<file path="src/rtl/fetch_unit.sv">
// Instruction fetch stage: PC, word fetches to imem, 2-entry instruction buffer to decode.
// Latency: request accepted at T, response at T+k (k>=1), instr_valid at T+k+1 (no bypass).
// Backpressure: decode_ready low holds the buffer head; requests stop once in-flight+buffered reach 2.
//
// Ports:
//   clk, rst                        clock, synchronous active-high reset
//   imem_req/imem_addr/imem_gnt     fetch request channel (word address, granted when req & gnt)
//   imem_rvalid/imem_rdata          in-order fetch responses
//   redirect/redirect_target        flush and restart fetching at the (word-aligned) target
//   instr_valid/decode_ready        head-of-buffer handshake to decode
//   instr/instr_pc/imm16            head instruction, its address, and its low half-word

// Small generic FIFO: registered storage, no same-cycle bypass from write to read.
// Latency: a written entry is visible on rd_dat the cycle after the write.
// Backpressure: wr_rdy drops when full; flush empties it in one cycle.
module fetch_fifo #(
  parameter int WIDTH = 64,
  parameter int DEPTH = 2
) (
  input  logic                       clk,
  input  logic                       rst,
  input  logic                       flush,
  input  logic                       wr_vld,
  input  logic [WIDTH-1:0]           wr_dat,
  output logic                       wr_rdy,
  output logic                       rd_vld,
  input  logic                       rd_rdy,
  output logic [WIDTH-1:0]           rd_dat,
  output logic [$clog2(DEPTH+1)-1:0] count
);

  localparam int PW = (DEPTH > 1) ? $clog2(DEPTH) : 1;
  localparam int CW = $clog2(DEPTH + 1);
  localparam logic [PW-1:0] LAST = PW'(DEPTH - 1);
  localparam logic [CW-1:0] FULL = CW'(DEPTH);

  logic [WIDTH-1:0] mem [DEPTH];
  logic [PW-1:0]    wr_ptr;
  logic [PW-1:0]    rd_ptr;
  logic             do_wr;
  logic             do_rd;

  assign wr_rdy = (count != FULL);
  assign rd_vld = (count != '0);
  assign do_wr  = wr_vld & wr_rdy;
  assign do_rd  = rd_vld & rd_rdy;
  assign rd_dat = mem[rd_ptr];

  always_ff @(posedge clk) begin
    if (rst || flush) begin
      wr_ptr <= '0;
      rd_ptr <= '0;
      count  <= '0;
    end else begin
      if (do_wr) begin
        wr_ptr <= (wr_ptr == LAST) ? '0 : wr_ptr + 1'b1;
      end
      if (do_rd) begin
        rd_ptr <= (rd_ptr == LAST) ? '0 : rd_ptr + 1'b1;
      end
      case ({do_wr, do_rd})
        2'b10:   count <= count + 1'b1;
        2'b01:   count <= count - 1'b1;
        default: count <= count;
      endcase
    end
  end

  // Storage needs no reset: nothing is read unless count says it was written.
  always_ff @(posedge clk) begin
    if (do_wr) begin
      mem[wr_ptr] <= wr_dat;
    end
  end

endmodule

module fetch_unit #(
  parameter logic [31:0] RESET_PC = 32'h0000_0000
) (
  input  logic        clk,
  input  logic        rst,
  output logic        imem_req,
  output logic [31:0] imem_addr,
  input  logic        imem_gnt,
  input  logic        imem_rvalid,
  input  logic [31:0] imem_rdata,
  input  logic        redirect,
  input  logic [31:0] redirect_target,
  output logic        instr_valid,
  input  logic        decode_ready,
  output logic [31:0] instr,
  output logic [31:0] instr_pc,
  output logic [15:0] imm16
);

  typedef struct packed {
    logic [31:0] word;
    logic [31:0] pc;
  } fetch_ent_t;

  logic [31:0] pc;
  logic [31:0] pc_nxt;
  logic [31:0] rsp_pc;
  logic [31:0] rsp_pc_nxt;
  logic [1:0]  outstanding;
  logic [1:0]  outstanding_nxt;
  logic [1:0]  discard;
  logic [1:0]  discard_nxt;
  logic [1:0]  occ;
  logic [2:0]  budget;
  logic [2:0]  stale_cnt;
  logic [31:0] target_pc;
  logic        pop;
  logic        accept;
  logic        rsp_drop;
  logic        rsp_keep;
  logic        push;
  fetch_ent_t  push_ent;
  fetch_ent_t  head_ent;
  logic        fifo_unused_wr_rdy;
  logic        unused_target_lsbs;

  assign target_pc          = {redirect_target[31:2], 2'b00};
  assign unused_target_lsbs = ^redirect_target[1:0];

  assign pop = instr_valid & decode_ready;

  // Every accepted fetch, kept or stale, must have a buffer slot reserved before
  // it is issued, so a response is never refused. A pop this cycle frees a slot
  // in time, which is why the request depends combinationally on decode_ready.
  assign budget   = {1'b0, outstanding} + {1'b0, discard} + {1'b0, occ} - {2'b00, pop};
  assign imem_req = ~rst & ~redirect & (budget < 3'd2);
  assign imem_addr = pc;
  assign accept    = imem_req & imem_gnt;

  // Stale responses are always older than kept ones, so drain them first.
  // A response with both counters at zero is a protocol error and is ignored.
  assign rsp_drop = imem_rvalid & (discard != 2'd0);
  assign rsp_keep = imem_rvalid & (discard == 2'd0) & (outstanding != 2'd0);
  assign push     = rsp_keep & ~redirect;
  assign push_ent = '{word: imem_rdata, pc: rsp_pc};

  always_comb begin
    pc_nxt          = pc;
    rsp_pc_nxt      = rsp_pc;
    outstanding_nxt = outstanding;
    discard_nxt     = discard;
    stale_cnt       = {1'b0, discard} + {1'b0, outstanding};
    if (redirect) begin
      pc_nxt          = target_pc;
      rsp_pc_nxt      = target_pc;
      outstanding_nxt = 2'd0;
      // A response arriving in the redirect cycle is itself one of the stale
      // ones; it is consumed now and must not be counted again.
      if (imem_rvalid && (stale_cnt != 3'd0)) begin
        stale_cnt = stale_cnt - 3'd1;
      end
      discard_nxt = stale_cnt[1:0];
    end else begin
      if (accept) begin
        pc_nxt = pc + 32'd4;
      end
      if (rsp_keep) begin
        rsp_pc_nxt = rsp_pc + 32'd4;
      end
      outstanding_nxt = outstanding + {1'b0, accept} - {1'b0, rsp_keep};
      discard_nxt     = discard - {1'b0, rsp_drop};
    end
  end

  always_ff @(posedge clk) begin
    if (rst) begin
      pc          <= RESET_PC;
      rsp_pc      <= RESET_PC;
      outstanding <= 2'd0;
      discard     <= 2'd0;
    end else begin
      pc          <= pc_nxt;
      rsp_pc      <= rsp_pc_nxt;
      outstanding <= outstanding_nxt;
      discard     <= discard_nxt;
    end
  end

  // Redirect flushes the buffer; a pop in that same cycle has already been
  // seen by decode, so losing the head then is correct.
  fetch_fifo #(
    .WIDTH ($bits(fetch_ent_t)),
    .DEPTH (2)
  ) u_fifo (
    .clk    (clk),
    .rst    (rst),
    .flush  (redirect),
    .wr_vld (push),
    .wr_dat (push_ent),
    .wr_rdy (fifo_unused_wr_rdy),
    .rd_vld (instr_valid),
    .rd_rdy (decode_ready),
    .rd_dat (head_ent),
    .count  (occ)
  );

  // Zero the payload when empty so decode never sees stale storage contents.
  assign instr    = instr_valid ? head_ent.word : 32'd0;
  assign instr_pc = instr_valid ? head_ent.pc   : 32'd0;
  assign imm16    = instr[15:0];

endmodule

</file>
<file path="config.mk">
export PLATFORM = ihp-sg13g2
export DESIGN_NAME = fetch_unit
export DESIGN_NICKNAME = d
export VERILOG_FILES = /design/src/rtl/fetch_unit.sv
export SDC_FILE = /design/constraint.sdc
export NUM_CORES = 1
export LEC_CHECK = 0
export ABC_AREA = 0
export BUFFER_PORTS_ARGS = -buffer_cell sg13g2_buf_2
export CORE_ASPECT_RATIO = 1.4
export CORE_MARGIN = 22
export CORE_UTILIZATION = 60
export CTS_CLUSTER_DIAMETER = 80
export CTS_CLUSTER_SIZE = 4
export DETAILED_ROUTE_END_ITERATION = 16
export PLACE_DENSITY = 0.86
export SLEW_MARGIN = 0
export SYNTH_ARGS = -nofsm -noshare
export SYNTH_HDL_FRONTEND = slang
export SYNTH_SLANG_ARGS = --single-unit
</file>
<file path="constraint.sdc">
create_clock -name clk -period 2.6 [get_ports clk]
set_input_delay 0.52 -clock clk [delete_from_list [all_inputs] [get_ports clk]]
set_output_delay 0.52 -clock clk [all_outputs]
set_load 0.05 [all_outputs]
</file>
[Yosys cells after proc, flatten, opt, wreduce, memory -nomap -nowiden]
Memory sizes are Yosys's and may differ from the RTL's. A register that Yosys moved wholly into a read port is not among the register bits.
Index checks and enable logic that the tools add are counted.
Word-level totals
  logic and storage cells: 64
  memories kept: 1
  register bits: 72
  output and inout port bits: 114
  bits of input ports: 70
  bits in writable memories: 128
Memories
  u_fifo.mem: words 2, bits a word 64, rd ports 1, clocked after memory_dff 1, write ports 1, RTL line 37  | logic [WIDTH-1:0] mem [DEPTH];
Cells by class
  $add $sub $neg: 13
  reduce and logical (&&, ||, !) cells: 11
  bitwise gates (word level): 11
  $lt $le $gt $ge: 1
  equality and inequality tests: 3
  muxes and demuxes: 15
Operators by type and width (count)
  $mux W32: 6
  $add A32 B3 Y32 const B: 2
  $reduce_bool A2 Y1: 6
  $and A1 B1 Y1: 9
  $mux W1: 6
  $mux W2: 2
  $pmux W2 S2: 1
  $sub A2 B1 Y2: 2
  $sub A2 B1 Y2 const B: 2
  $add A2 B2 Y3: 1
  $add A3 B2 Y3: 1
  $lt A3 B2 Y1 const B: 1
  $reduce_bool A3 Y1: 1
  $sub A3 B1 Y3: 1
  $add A1 B1 Y1 const B: 2
  $add A2 B1 Y2: 1
  $add A2 B1 Y2 const B: 1
  $eq A2 B1 Y1 const B: 1
  $eq A2 B2 Y1 const B: 1
  $logic_not A2 Y1: 1
  $ne A2 B2 Y1 const B: 1
  $not A1 Y1: 2
  $reduce_or A2 Y1: 1
  $logic_and A1 B1 Y1: 1
  $logic_or A1 B1 Y1: 1

[Depth between registers and ports, before layout]
Gate-level depths: netlist (run 1).
  word-level depth: 8
  depth in mapped cells: 12
  depth with buffers taken out: 7

[Hierarchy]
From an unflattened synthesis (run 1), not the netlist that was laid out.
Unflattened totals
  cells, all modules: 922
  area, all modules: 18773.3 µm²
By module, submodules not included
  fetch_fifo: sequential area each 6515.5 µm², area an instance 10871.9 µm², cells an instance 375, times used 1
  fetch_unit: sequential area each 3135.3 µm², area an instance 7901.4 µm², cells an instance 547, times used 1

[Worst setup path before layout (run 1)]
OpenSTA, ideal clock, no wires.
  path kind: input to register
  start: input imem_rvalid
  end: register rsp_pc[31]
  required time: 2.476 ns
  stages: 10
  library setup time: 0.124 ns
  slack: 0.785 ns
  arrival time: 1.691 ns
  path through: buf_8 nand2b_1 or4_1 buf_1 or4_1 buf_2 nor4_2 nand3_1 xor2_1 a21oi_1
Between the ends
  longest elaborated chain between the ends: 3
RTL lines
  from (decl): RTL line 86  | input logic imem_rvalid,
  $and A1 B1 Y1 (2 in a row): RTL line 140  | assign rsp_keep = imem_rvalid & (discard == 2'd0) & (outstanding != 2'd0);
  $reduce_bool A2 Y1 (no line)
  to (signal assigned): RTL line 180  | rsp_pc <= rsp_pc_nxt;
  to (decl): RTL line 104  | logic [31:0] rsp_pc;
Every way passes these cells.
A chain may end at the register's enable or synchronous reset.

[Worst setup path after layout (run 1)]
  start: register outstanding[0]
  end: output imem_req
Between the ends
  longest elaborated chain between the ends: 5
RTL lines
  from (decl): RTL line 106  | logic [1:0] outstanding;
  from (signal assigned): RTL line 181  | outstanding <= outstanding_nxt;
  $add A2 B2 Y3: RTL line 132  | assign budget = {1'b0, outstanding} + {1'b0, discard} + {1'b0, occ} - {2'b00, pop};
  $add A3 B2 Y3: RTL line 132
  $sub A3 B1 Y3: RTL line 132
  $lt A3 B2 Y1: RTL line 133  | assign imem_req = ~rst & ~redirect & (budget < 3'd2);
  $and A1 B1 Y1: RTL line 133
  to (decl): RTL line 83  | output logic imem_req,
Every way passes these cells.

==> flow_summary_export.csv, run 1 <==
group,metric,value,unit
run_status,outcome,"complete, but fails checks",
run_status,violations,"max-fanout violations",
clocking,worstSkewPairLatency,0.38,ns
synth,synth-main-ff-cell,"dfrbpq_1",
floorplanning,rows,54,
finish,nets,1566,
detailed_routing,drt_iter0_drc,511,
clocking,cts_max_path_buffers,3,
sta,fin_crit,2.199,ns
setup_path,cp.required,2.08,ns
setup_path,cp-end-kind,"output port",
sta,skew,0.01469,ns
finish,multi_input_area,7992,um^2
setup_path,start_kind,"flop",
detailed_routing,vias_per_cell,5.639,
sta,report.final.hold_viol_count,0,
grt,gr-total-overflow,0,
placement,gp_congestion,0.5675,
sta,holdWs,0.2803,ns
synth,seq_area_frac_synth,50.80,%
sta,worst_pin_slew,0.5070,ns
floorplanning,die_y,252.4,um
clocking,clock-sinks,193,
sta,setup_viol,0,
finish,antenna_cells,0,
synth,synth_cell_types,35,
clocking,cts_setup_buffers,0,
clocking,cts_tree,"done",
synth,synth_top_area_cell,"dfrbpq_1",
clocking,htreeDepth,5,
clocking,clk_pin_slew,0.03,ns
sta,rsz0062_at_grt,"no",
clocking,ctsRootBufferMaster,"buf_8",
synth,synth-seq-cells,193,
finish,drive_gt1_share,16.12,%
power,p_per_area,351.9,nW/um^2
job,cap_violations,0,
detailed_routing,drt-total-wl,37210,um
placement,place_hpwl,29010,um
floorplanning,num_tap_cells,0,
finish,fillers,1233,
detailed_routing,vias,8431,
power,power.leakage,626.5,nW
floorplanning,chipWidth,192.9,um
synth,yosysWarnings,1,
power,vdd_drop_max,16430,uV
clocking,postCtsHoldBufs,0,
grt,grt_pass1_wl,57360,um
grt,grt_start_max_net_pins,17,
setup_path,path_class,"flop to output port",
sta,fin_ws,0.4007,ns
clocking,cts_buffers,49,
finish,area_growth_syn_to_layout,22.91,%
sta,final.setup.tns,0,ns
sta,drv_slew,0,
detailed_routing,firstDrtPassIters,5,
synth,synth_top_area_share,50.80,%
floorplanning,initial_core_util,61.48,%
sta,slew_headroom,79.78,%
grt,grt_usage,10.08,%
synth,syn_area_per_cell,17.06,um^2
synth,synthTopCellsByArea,"dfrbpq_1 (51%), mux2_1 (12%), a21oi_1 (5.2%), nand2_1 (5.1%), nand2b_1 (3.5%)",
grt,grt_pass1_vias,8534,
sta,fmax,454.7,MHz
hold_path,hold_path_class,"flop to flop",
finish,regArea,9455,um^2
sta,drv_fanout,1,
detailed_routing,antenna_left,0,
detailed_routing,drc,0,
synth,synth_area,18610,um^2
synth,synthCells,1091,
placement,dp_slack,0.4892,ns
floorplanning,design.portCount,184,
sta,fin_crit_sh,84.59,%
grt,antenna_found_initial,0,
detailed_routing,routedWlPerCell,24.89,um
setup_path,arrival,1.68,ns
floorplanning,coreArea,30280,um^2
setup_path,cp_max_fo,8,
floorplanning,die_area,48680,um^2
placement,numPortBuffers,177,
clocking,ctsResizeCount,0,
==> placed cells by master (no fill, tap or decap) <==
cell,count
dfrbpq_1,193
o21ai_1,59
nor4_2,4
or3_1,1
inv_1,37
buf_1,85
a221oi_1,7
tielo,4
nor3_2,1
nand3_1,34
nor2b_1,12
nor2_1,61
and4_2,1
nor3_1,18
tiehi,193
nand2b_1,71
buf_16,16
mux2_1,118
xnor2_1,25
nor4_1,9
xor2_1,12
and3_1,5
buf_2,185
and2_1,17
nor2_2,1
or4_1,3
or2_1,5
a21oi_1,107
nand4_1,20
a22oi_1,12
buf_8,33
nand3b_1,4
a21o_1,6
nand2_1,132
and4_1,4
==> cells in the mapped netlist (9+ instances only) <==
cell type	count
a21oi_1	107
a22oi_1	12
and2_1	17
buf_1	79
buf_2	20
buf_4	9
dfrbpq_1	193
inv_1	36
mux2_1	118
nand2_1	132
nand2b_1	71
nand3_1	34
nand4_1	20
nor2_1	61
nor2b_1	12
nor3_1	18
nor4_1	9
o21ai_1	59
xnor2_1	25
xor2_1	12
==> kinds of logic (layout without fill, tap and decap cells) <==
kind of cell / count (synthesis) / in the layout / synth area share (%)
buffers and inverters: 147 / 356 / 6.190
AOI/OAI and AO/OA: 191 / 191 / 9.745
muxes: 118 / 118 / 11.50
other: 2 / 197 / 0.07798
xor gates and xnor gates: 37 / 37 / 2.885
DFF: 193 / 193 / 50.80
and+or+nand+nor: 403 / 403 / 18.80
==> worst paths after layout <==
path	startpoint	to	slack, ns	depth (start not counted)
hold reg to reg	u_fifo.mem[1][24]	u_fifo.mem[1][24]	0.28	2
setup reg to reg	imem_addr[14]	imem_addr[28]	0.52	6
hold / removal	u_fifo.mem[1][24]	u_fifo.mem[1][24]	0.28	2
setup / recovery	outstanding[0]	imem_req	0.40	7
==> sequential cells by signal, indices dropped and copies added (netlist names), named ones only <==
name / count
u_fifo.mem: 124
imem_addr: 30
rsp_pc: 30
discard: 2
outstanding: 2
u_fifo.count: 2
u_fifo.rd_ptr: 1
u_fifo.wr_ptr: 1
==> worst max-delay path: stages (launching register included) <==
cell	delay [ns]
dfrbpq_1	0.25
buf_1	0.19
xnor2_1	0.19
nand2_1	0.09
a221oi_1	0.15
a21o_1	0.16
and2_1	0.12
buf_2	0.15
==> power breakdown <==
| part | internal (mW) | switching (mW) | total, mW |
|---|---|---|---|
| registers | 4.52 | 0.156 | 4.67 |
| clock network | 1.83 | 0.889 | 2.72 |
| logic | 0.303 | 0.359 | 0.663 |
==> layout make-up <==
cell class / count / area share (%)
Sequential cell: 193 / 41.33
Clock inverter: 1 / 0.02379
Tie cell: 197 / 6.249
Inverter: 36 / 0.8565
Multi-Input combinational cell: 749 / 34.94
Clock buffer: 49 / 6.575
Timing Repair Buffer: 270 / 10.03
==> routing by layer <==
metal	up-vias	track usage [%]	wire, um
Metal5	-	0	4
Metal4	2	0.1529	1447
Metal3	262	15.90	16730
Metal2	3713	25.18	19020
Metal1	4454	-	-
==> metrics by stage <==
stage / utilization (%) / total power [mW] / area, um^2 / cells
after global placement: 70.58 / 5.309 / 21370 / 1445
after global routing: 75.57 / 8.291 / 22880 / 1495
after floorplan: - / 5.159 / 20030 / 1286
final: 75.57 / 8.051 / 22880 / 1495
after detailed placement: 70.58 / 5.351 / 21370 / 1445
after CTS: 75.57 / 8.067 / 22880 / 1495
Power figures use the tool's default switching activity.
==> run 2, diff against run 1 <==
- ABC_AREA: 0 -> 1
- CORE_UTILIZATION: 60 -> 51
- PLACE_DENSITY: 0.86 -> 0.78
- clock period: 2.6 -> 1.8 ns (I/O delays scaled with it)
==> run 2 against run 1 <==
Net effect:
- the flow finishes with violations (max-fanout violations, negative setup slack)
- register-to-register slack lost 1.0 ns
- power grew 35%
- via count grew 11%
- critical path depth grew 12
- non-clock buffer count grew 139
- sequential share of layout area shrank 2.7 points
- clock power grew 45%
- setup slack lost 0.91 ns
- worst hold slack lost 0.10 ns
==> flow_summary_export.csv, run 2 <==
group,metric,value,unit
sta,report.final.hold_viol_count,0,
finish,final_common_cell,"o21ai_1",
setup_path,start_kind,"flop",
floorplanning,chipWidth,201.8,um
floorplanning,num_tap_cells,0,
setup_path,critPathMaxStageDelay,0.19,ns
finish,drive_gt1_share,21.99,%
detailed_routing,vias_per_cell,5.293,
clocking,cts_max_path_buffers,3,
detailed_routing,drc,0,
detailed_routing,firstDrtPassIters,4,
synth,synth-seq-cells,193,
synth,synth_area,17780,um^2
sta,drv_fanout,1,
power,finalPower,10.90,mW
setup_path,cp_max_fo,3,
clocking,postCtsHoldBufs,0,
clocking,worstSkewPairLatency,0.37,ns
sta,fin_crit,2.306,ns
detailed_routing,drt_iter0_drc,441,
grt,antenna_found_initial,0,
sta,worst_pin_slew,0.2332,ns
finish,antenna_cells,0,
setup_path,path_buf_inv,3,
finish,fin_cells,1769,
grt,grt_start_max_net_pins,17,
finish,regMostFlops,"u_fifo.mem",
floorplanning,design.portCount,184,
synth,synthTopCellsByArea,"dfrbpq_1 (53%), o21ai_1 (11%), nand2_1 (8.4%), a21oi_1 (8.2%), inv_1 (5.4%)",
finish,final_cell_mix,"o21ai_1 (211), tiehi (193), nand2_1 (185), buf_1 (185), dfrbpq_1 (183)",
setup_path,cp.required,2.05,ns
grt,grt_pass1_vias,9498,
clocking,ctsRootBufferMaster,"buf_8",
setup_path,path_class,"flop to flop",
finish,fin_area,24550,um^2
finish,fin_util,71.13,%
grt,grt_pass1_wl,59160,um
hold_path,hold_path_class,"input pin to flop",
sta,fmax,433.6,MHz
grt,gr-total-overflow,0,
synth,seq_area_frac_synth,53.19,%
synth,yosysWarnings,1,
detailed_routing,antenna_left,0,
synth,synth_top_area_share,53.19,%
floorplanning,coreArea,34520,um^2
sta,skew,0.008903,ns
grt,grt_usage,9.312,%
synth,syn_area_per_cell,14.73,um^2
finish,area_growth_syn_to_layout,38.10,%
detailed_routing,drt-total-wl,38210,um
setup_path,r2r_slack,-0.51,ns
setup_path,arrival,2.55,ns
setup_path,slowest_stage,"dfrbpq_2",
clocking,cts_tree,"done",
power,p_per_area,444.0,nW/um^2
setup_path,path_cells,"nand2_2, nor3_2, nand4_1, nor3_2, buf_1, nand4_1, buf_2, nor3_2, nand4_1, nor3_2, nand4_1, buf_2, nor3_2, nand3_1, nor3_2, nand3_1, nand2_1, nand3_1, nand2_1",
placement,numPortBuffers,177,
placement,dp.cells,1683,
power,vdd_drop_max,8650,uV
floorplanning,die_y,264.9,um
sta,fin_ws,-0.5061,ns
job,cap_violations,0,
sta,drv_slew,0,
placement,placed_cell_area,21670,um^2
setup_path,crit_top_cell,"nor3_2",
run_status,violations,"max-fanout violations, negative setup slack",
synth,synth-main-ff-cell,"dfrbpq_1",
sta,setup_viol,26,
power,power.leakage,801.9,nW
clocking,clk_pin_slew,0.03,ns
setup_path,cp-end-kind,"flop",
placement,place_hpwl,28600,um
synth,synth.most_common_cell,"o21ai_1",
floorplanning,initial_core_util,51.50,%
placement,gp_congestion,0.5624,
floorplanning,rows,58,
setup_path,critPathTopFamily,"simple AND/OR/NAND/NOR gates",
clocking,htreeDepth,5,
detailed_routing,vias,9363,
sta,fin_crit_sh,128.1,%
finish,largest_register_ffs,124,
clocking,clock-sinks,193,
run_status,outcome,"complete, but fails checks",
sta,final.setup.tns,-7.342,ns
sta,slew_headroom,90.70,%
sta,holdWs,0.1795,ns
synth,synthTopCellsByCount,"o21ai_1 (211), nand2_1 (205), dfrbpq_1 (193)",
synth,synth_top_area_cell,"dfrbpq_1",
sta,rsz0062_at_grt,"yes",
placement,dp_slack,-0.4398,ns
floorplanning,die_area,53460,um^2
finish,nets,1839,
synth,synthCells,1207,
detailed_routing,routedWlPerCell,21.60,um
synth,synth_cell_types,27,
clocking,cts_buffers,49,
-- run 2: kinds of logic after synthesis --
logic type | synth area share, %
other | 0.08165
xor gates and xnor gates | 2.205
buffers and inverters | 9.278
and+or+nand+nor | 14.35
AOI/OAI and AO/OA | 20.90
DFF | 53.19
-- run 2: metal layers --
layer	vias to the layer above	routed length (um)	global-route usage (%)
Metal5	-	0	0
Metal3	213	16230	14.23
Metal2	4118	20660	23.97
Metal1	5032	-	-
Metal4	0	1316	0.2852
-- run 2: cell type report --
type | count | area [um^2]
inverters | 176 | 990.7
fillers | 1588 | 9967
clock buffers | 50 | 1511
flip-flops and latches | 193 | 9473
tie cells | 197 | 1430
clock inverters | 1 | 5.443
repair buffers | 409 | 4110
multi-input cells | 743 | 7031
-- run 2: path summary, 6_finish.rpt --
check                                  startpoint           endpoint  depth (start not counted)
worst max-delay path                    rsp_pc[3]         rsp_pc[31]                         19
worst min-delay path                imem_rdata[8]  u_fifo.mem[1][40]                          3
worst max register to register          rsp_pc[3]         rsp_pc[31]                         19
worst min register to register  u_fifo.mem[1][14]  u_fifo.mem[1][14]                          2
-- run 2: worst register-to-register path, stage delays in order (launching register included) --
cell and delay, ns:
dfrbpq_2 0.19, nand2_2 0.06, nor3_2 0.11, nand4_1 0.18
nor3_2 0.13, buf_1 0.10, nand4_1 0.11, buf_2 0.11
nor3_2 0.08, nand4_1 0.16, nor3_2 0.12, nand4_1 0.11
buf_2 0.11, nor3_2 0.08, nand3_1 0.15, nor3_2 0.13
nand3_1 0.10, nand2_1 0.05, nand3_1 0.07, nand2_1 0.04
-- run 2: where the power goes --
part	internal, mW	switching (mW)	total, mW
Clock	2.64	1.31	3.95
Combinational	0.253	0.419	0.673
Sequential	6.17	0.105	6.28
Total	9.07	1.83	10.9
-- run 2: what timing repair did --
| item | in CTS | in global routing |
|---|---|---|
| pin swaps | 16 | 34 |
| setup buffers | 29 | 18 |
| endpoints found under the setup margin | 85 | 119 |
| resized for setup | 71 | 127 |
==> run 3, diff against run 2 <==
- ABC_AREA: 1 -> unset
- CORE_UTILIZATION: 51 -> 52
- PLACE_DENSITY: 0.78 -> 0.79
==> run 3 against run 2 <==
Net effect:
- the flow finishes with violations (max-fanout violations)
- sequential cell count is the same
- routed wire length grew 0.91%
- die area grew 2.2%
- critical path type is now flop to output port
- clock-buffer cell count shrank 1
- design area shrank 3.7%
- global-route usage shrank 0.059 points
- register-to-register slack gained 0.63 ns
==> flow_summary_export.csv, run 3 (synthesized netlist as in run 1, its figures left out) <==
group,metric,value,unit
power,clkPwrFrac,33.7,%
grt,antenna_found_initial,0,
sta,drv_fanout,1,
sta,report.final.hold_viol_count,0,
floorplanning,coreArea,35540,um^2
setup_path,reg2reg_depth,7,
floorplanning,initial_core_util,52.37,%
placement,dp_slack,0.06498,ns
power,vdd_drop_max,8909,uV
clocking,ctsRootBufferMaster,"buf_8",
job,cap_violations,0,
finish,largest_register_ffs,124,
grt,grt_usage,9.253,%
sta,setup_viol,0,
placement,numPortBuffers,177,
setup_path,slowest_stage,"dfrbpq_2",
grt,gr-total-overflow,0,
finish,antenna_cells,0,
power,seqPwrFrac,57.6,%
hold_path,whs_path_depth,3,
hold_path,hold_path_class,"input pin to flop",
detailed_routing,vias_per_cell,5.556,
clocking,cts_buffers,49,
detailed_routing,antenna_left,0,
power,power.leakage,902.3,nW
setup_path,path_class,"flop to output port",
sta,skew,0.006480,ns
clocking,clk_pin_slew,0.03,ns
sta,holdWs,0.1823,ns
grt,grt_pass1_vias,8787,
placement,placed_cell_area,21720,um^2
placement,gp_congestion,0.5894,
setup_path,arrival,1.34,ns
power,power.internal,9.629,mW
detailed_routing,drc,0,
floorplanning,num_tap_cells,0,
sta,final.setup.tns,0,ns
detailed_routing,firstDrtPassIters,4,
detailed_routing,vias,8551,
floorplanning,design.portCount,184,
hold_path,hold_start,"redirect_target[27]",
run_status,violations,"max-fanout violations",
hold_path,hold_end,"rsp_pc[27]",
sta,rsz0062_at_grt,"no",
clocking,htreeDepth,5,
power,p_comb_share,8.7,%
setup_path,cp_max_fo,8,
finish,multi_input_area,8049,um^2
setup_path,r2r-start,"rsp_pc[8]",
grt,grt_start_max_net_pins,17,
floorplanning,chipWidth,203.9,um
sta,fmax,589.4,MHz
finish,drive_gt1_share,18.39,%
setup_path,critPathMaxStageDelay,0.21,ns
sta,slew_headroom,87.74,%
finish,regArea,9464,um^2
grt,grt_pass1_wl,59230,um
power,swShare,17.68,%
power,p_sw,2.068,mW
setup_path,crit_top_cell,"buf_2",
power,p_per_area,495.0,nW/um^2
placement,place_hpwl,30390,um
sta,drv_slew,0,
finish,area_growth_syn_to_layout,26.96,%
finish,fillers,1696,
setup_path,worstReg2RegEnd,"rsp_pc[22]",
clocking,clock-sinks,193,
floorplanning,rows,59,
setup_path,r2r_slack,0.12,ns
finish,final_cell_mix,"tiehi (193), dfrbpq_1 (188), buf_2 (172), nand2_1 (132), mux2_1 (118)",
floorplanning,die_y,267.9,um
run_status,outcome,"complete, but fails checks",
detailed_routing,drt_iter0_drc,452,
clocking,cts_max_path_buffers,3,
sta,fin_crit,1.697,ns
finish,final_common_cell,"tiehi",
setup_path,cp.required,1.44,ns
sta,fin_ws,0.1034,ns
clocking,cts_tree,"done",
power,finalPower,11.70,mW
sta,fin_crit_sh,94.25,%
floorplanning,die_area,54620,um^2
setup_path,start_kind,"flop",
setup_path,path_cells,"buf_2, nor2_2, buf_8, buf_2, buf_1, a21oi_1, buf_2",
sta,worst_pin_slew,0.3074,ns
detailed_routing,routedWlPerCell,25.05,um
setup_path,cp-end-kind,"output port",
clocking,worstSkewPairLatency,0.37,ns
finish,fin_area,23630,um^2
detailed_routing,drt-total-wl,38550,um
finish,regMostFlops,"u_fifo.mem",
finish,nets,1610,
-- run 3: cell count changes in the layout (fill, tap and decap cells not counted), sizes merged, moves of 13 or more --
cell	change
a21oi	-55
a22oi	-14
and2	+15
buf	-96
inv	-140
mux2	+118
nand2	-77
nand2b	+63
nand4	+13
nor2	+39
nor4	+13
o21ai	-152
-- run 3: worst max path at each step --
stage                          endpoint  cells past startpoint            start
after floorplan           imem_addr[23]                      9    imem_addr[14]
after detailed placement     rsp_pc[22]                      8      imem_rvalid
after global routing           instr[7]                      7  u_fifo.count[1]
final                         instr[20]                      7  u_fifo.count[1]
after global placement    imem_addr[16]                      7     imem_addr[5]
after CTS                     instr[24]                      6             flop
-- run 3: timing repair --
action	CTS	global route
resized for setup	30	35
hold buffers	0	0
setup endpoints to repair	78	72
setup buffers	3	6
pin swaps	1	6
cloned	0	0
-- run 3: layout make-up --
| class | instances | area share (%) |
|---|---|---|
| clock buffer | 49 | 6.365 |
| tie | 197 | 6.050 |
| sequential | 193 | 40.05 |
| timing repair buffer | 314 | 12.63 |
| multi-input combinational | 749 | 34.06 |
| clock inverter | 1 | 0.02303 |
| inverter | 36 | 0.8292 |
-- run 3: critical path: cells and delay by family (launching register included) --
family / cells / cell delay [ns]
buffers and inverters: 5 / 0.61
and+or+nand+nor: 1 / 0.04
DFF: 1 / 0.21
AOI/OAI and AO/OA: 1 / 0.09
-- run 3: power groups by stage --
stage	sequential (mW)	clock (mW)	combinational [mW]
after CTS	6.74	3.98	0.997
after global placement	6.76	0	0.933
after floorplan	6.77	0	0.679
final	6.74	3.94	1.02
after global routing	6.78	4.16	1.12
after detailed placement	6.79	0	0.968
-- run 3: routing by layer --
layer   GRT usage [%]  vias to the layer above  routed length, um
Metal4         0.1931                        0               1429
Metal3          14.45                      226              16910
Metal2          23.34                     3777              20210
Metal1              -                     4548                  -
Metal5              0                        -                  0
-- run 3: through the flow --
| step | utilization [%] | std cells |
|---|---|---|
| final | 66.49 | 1539 |
| after global routing | 66.49 | 1539 |
| after CTS | 65.88 | 1534 |
| after detailed placement | 61.11 | 1481 |
| after global placement | 61.11 | 1481 |
| after floorplan | - | 1286 |
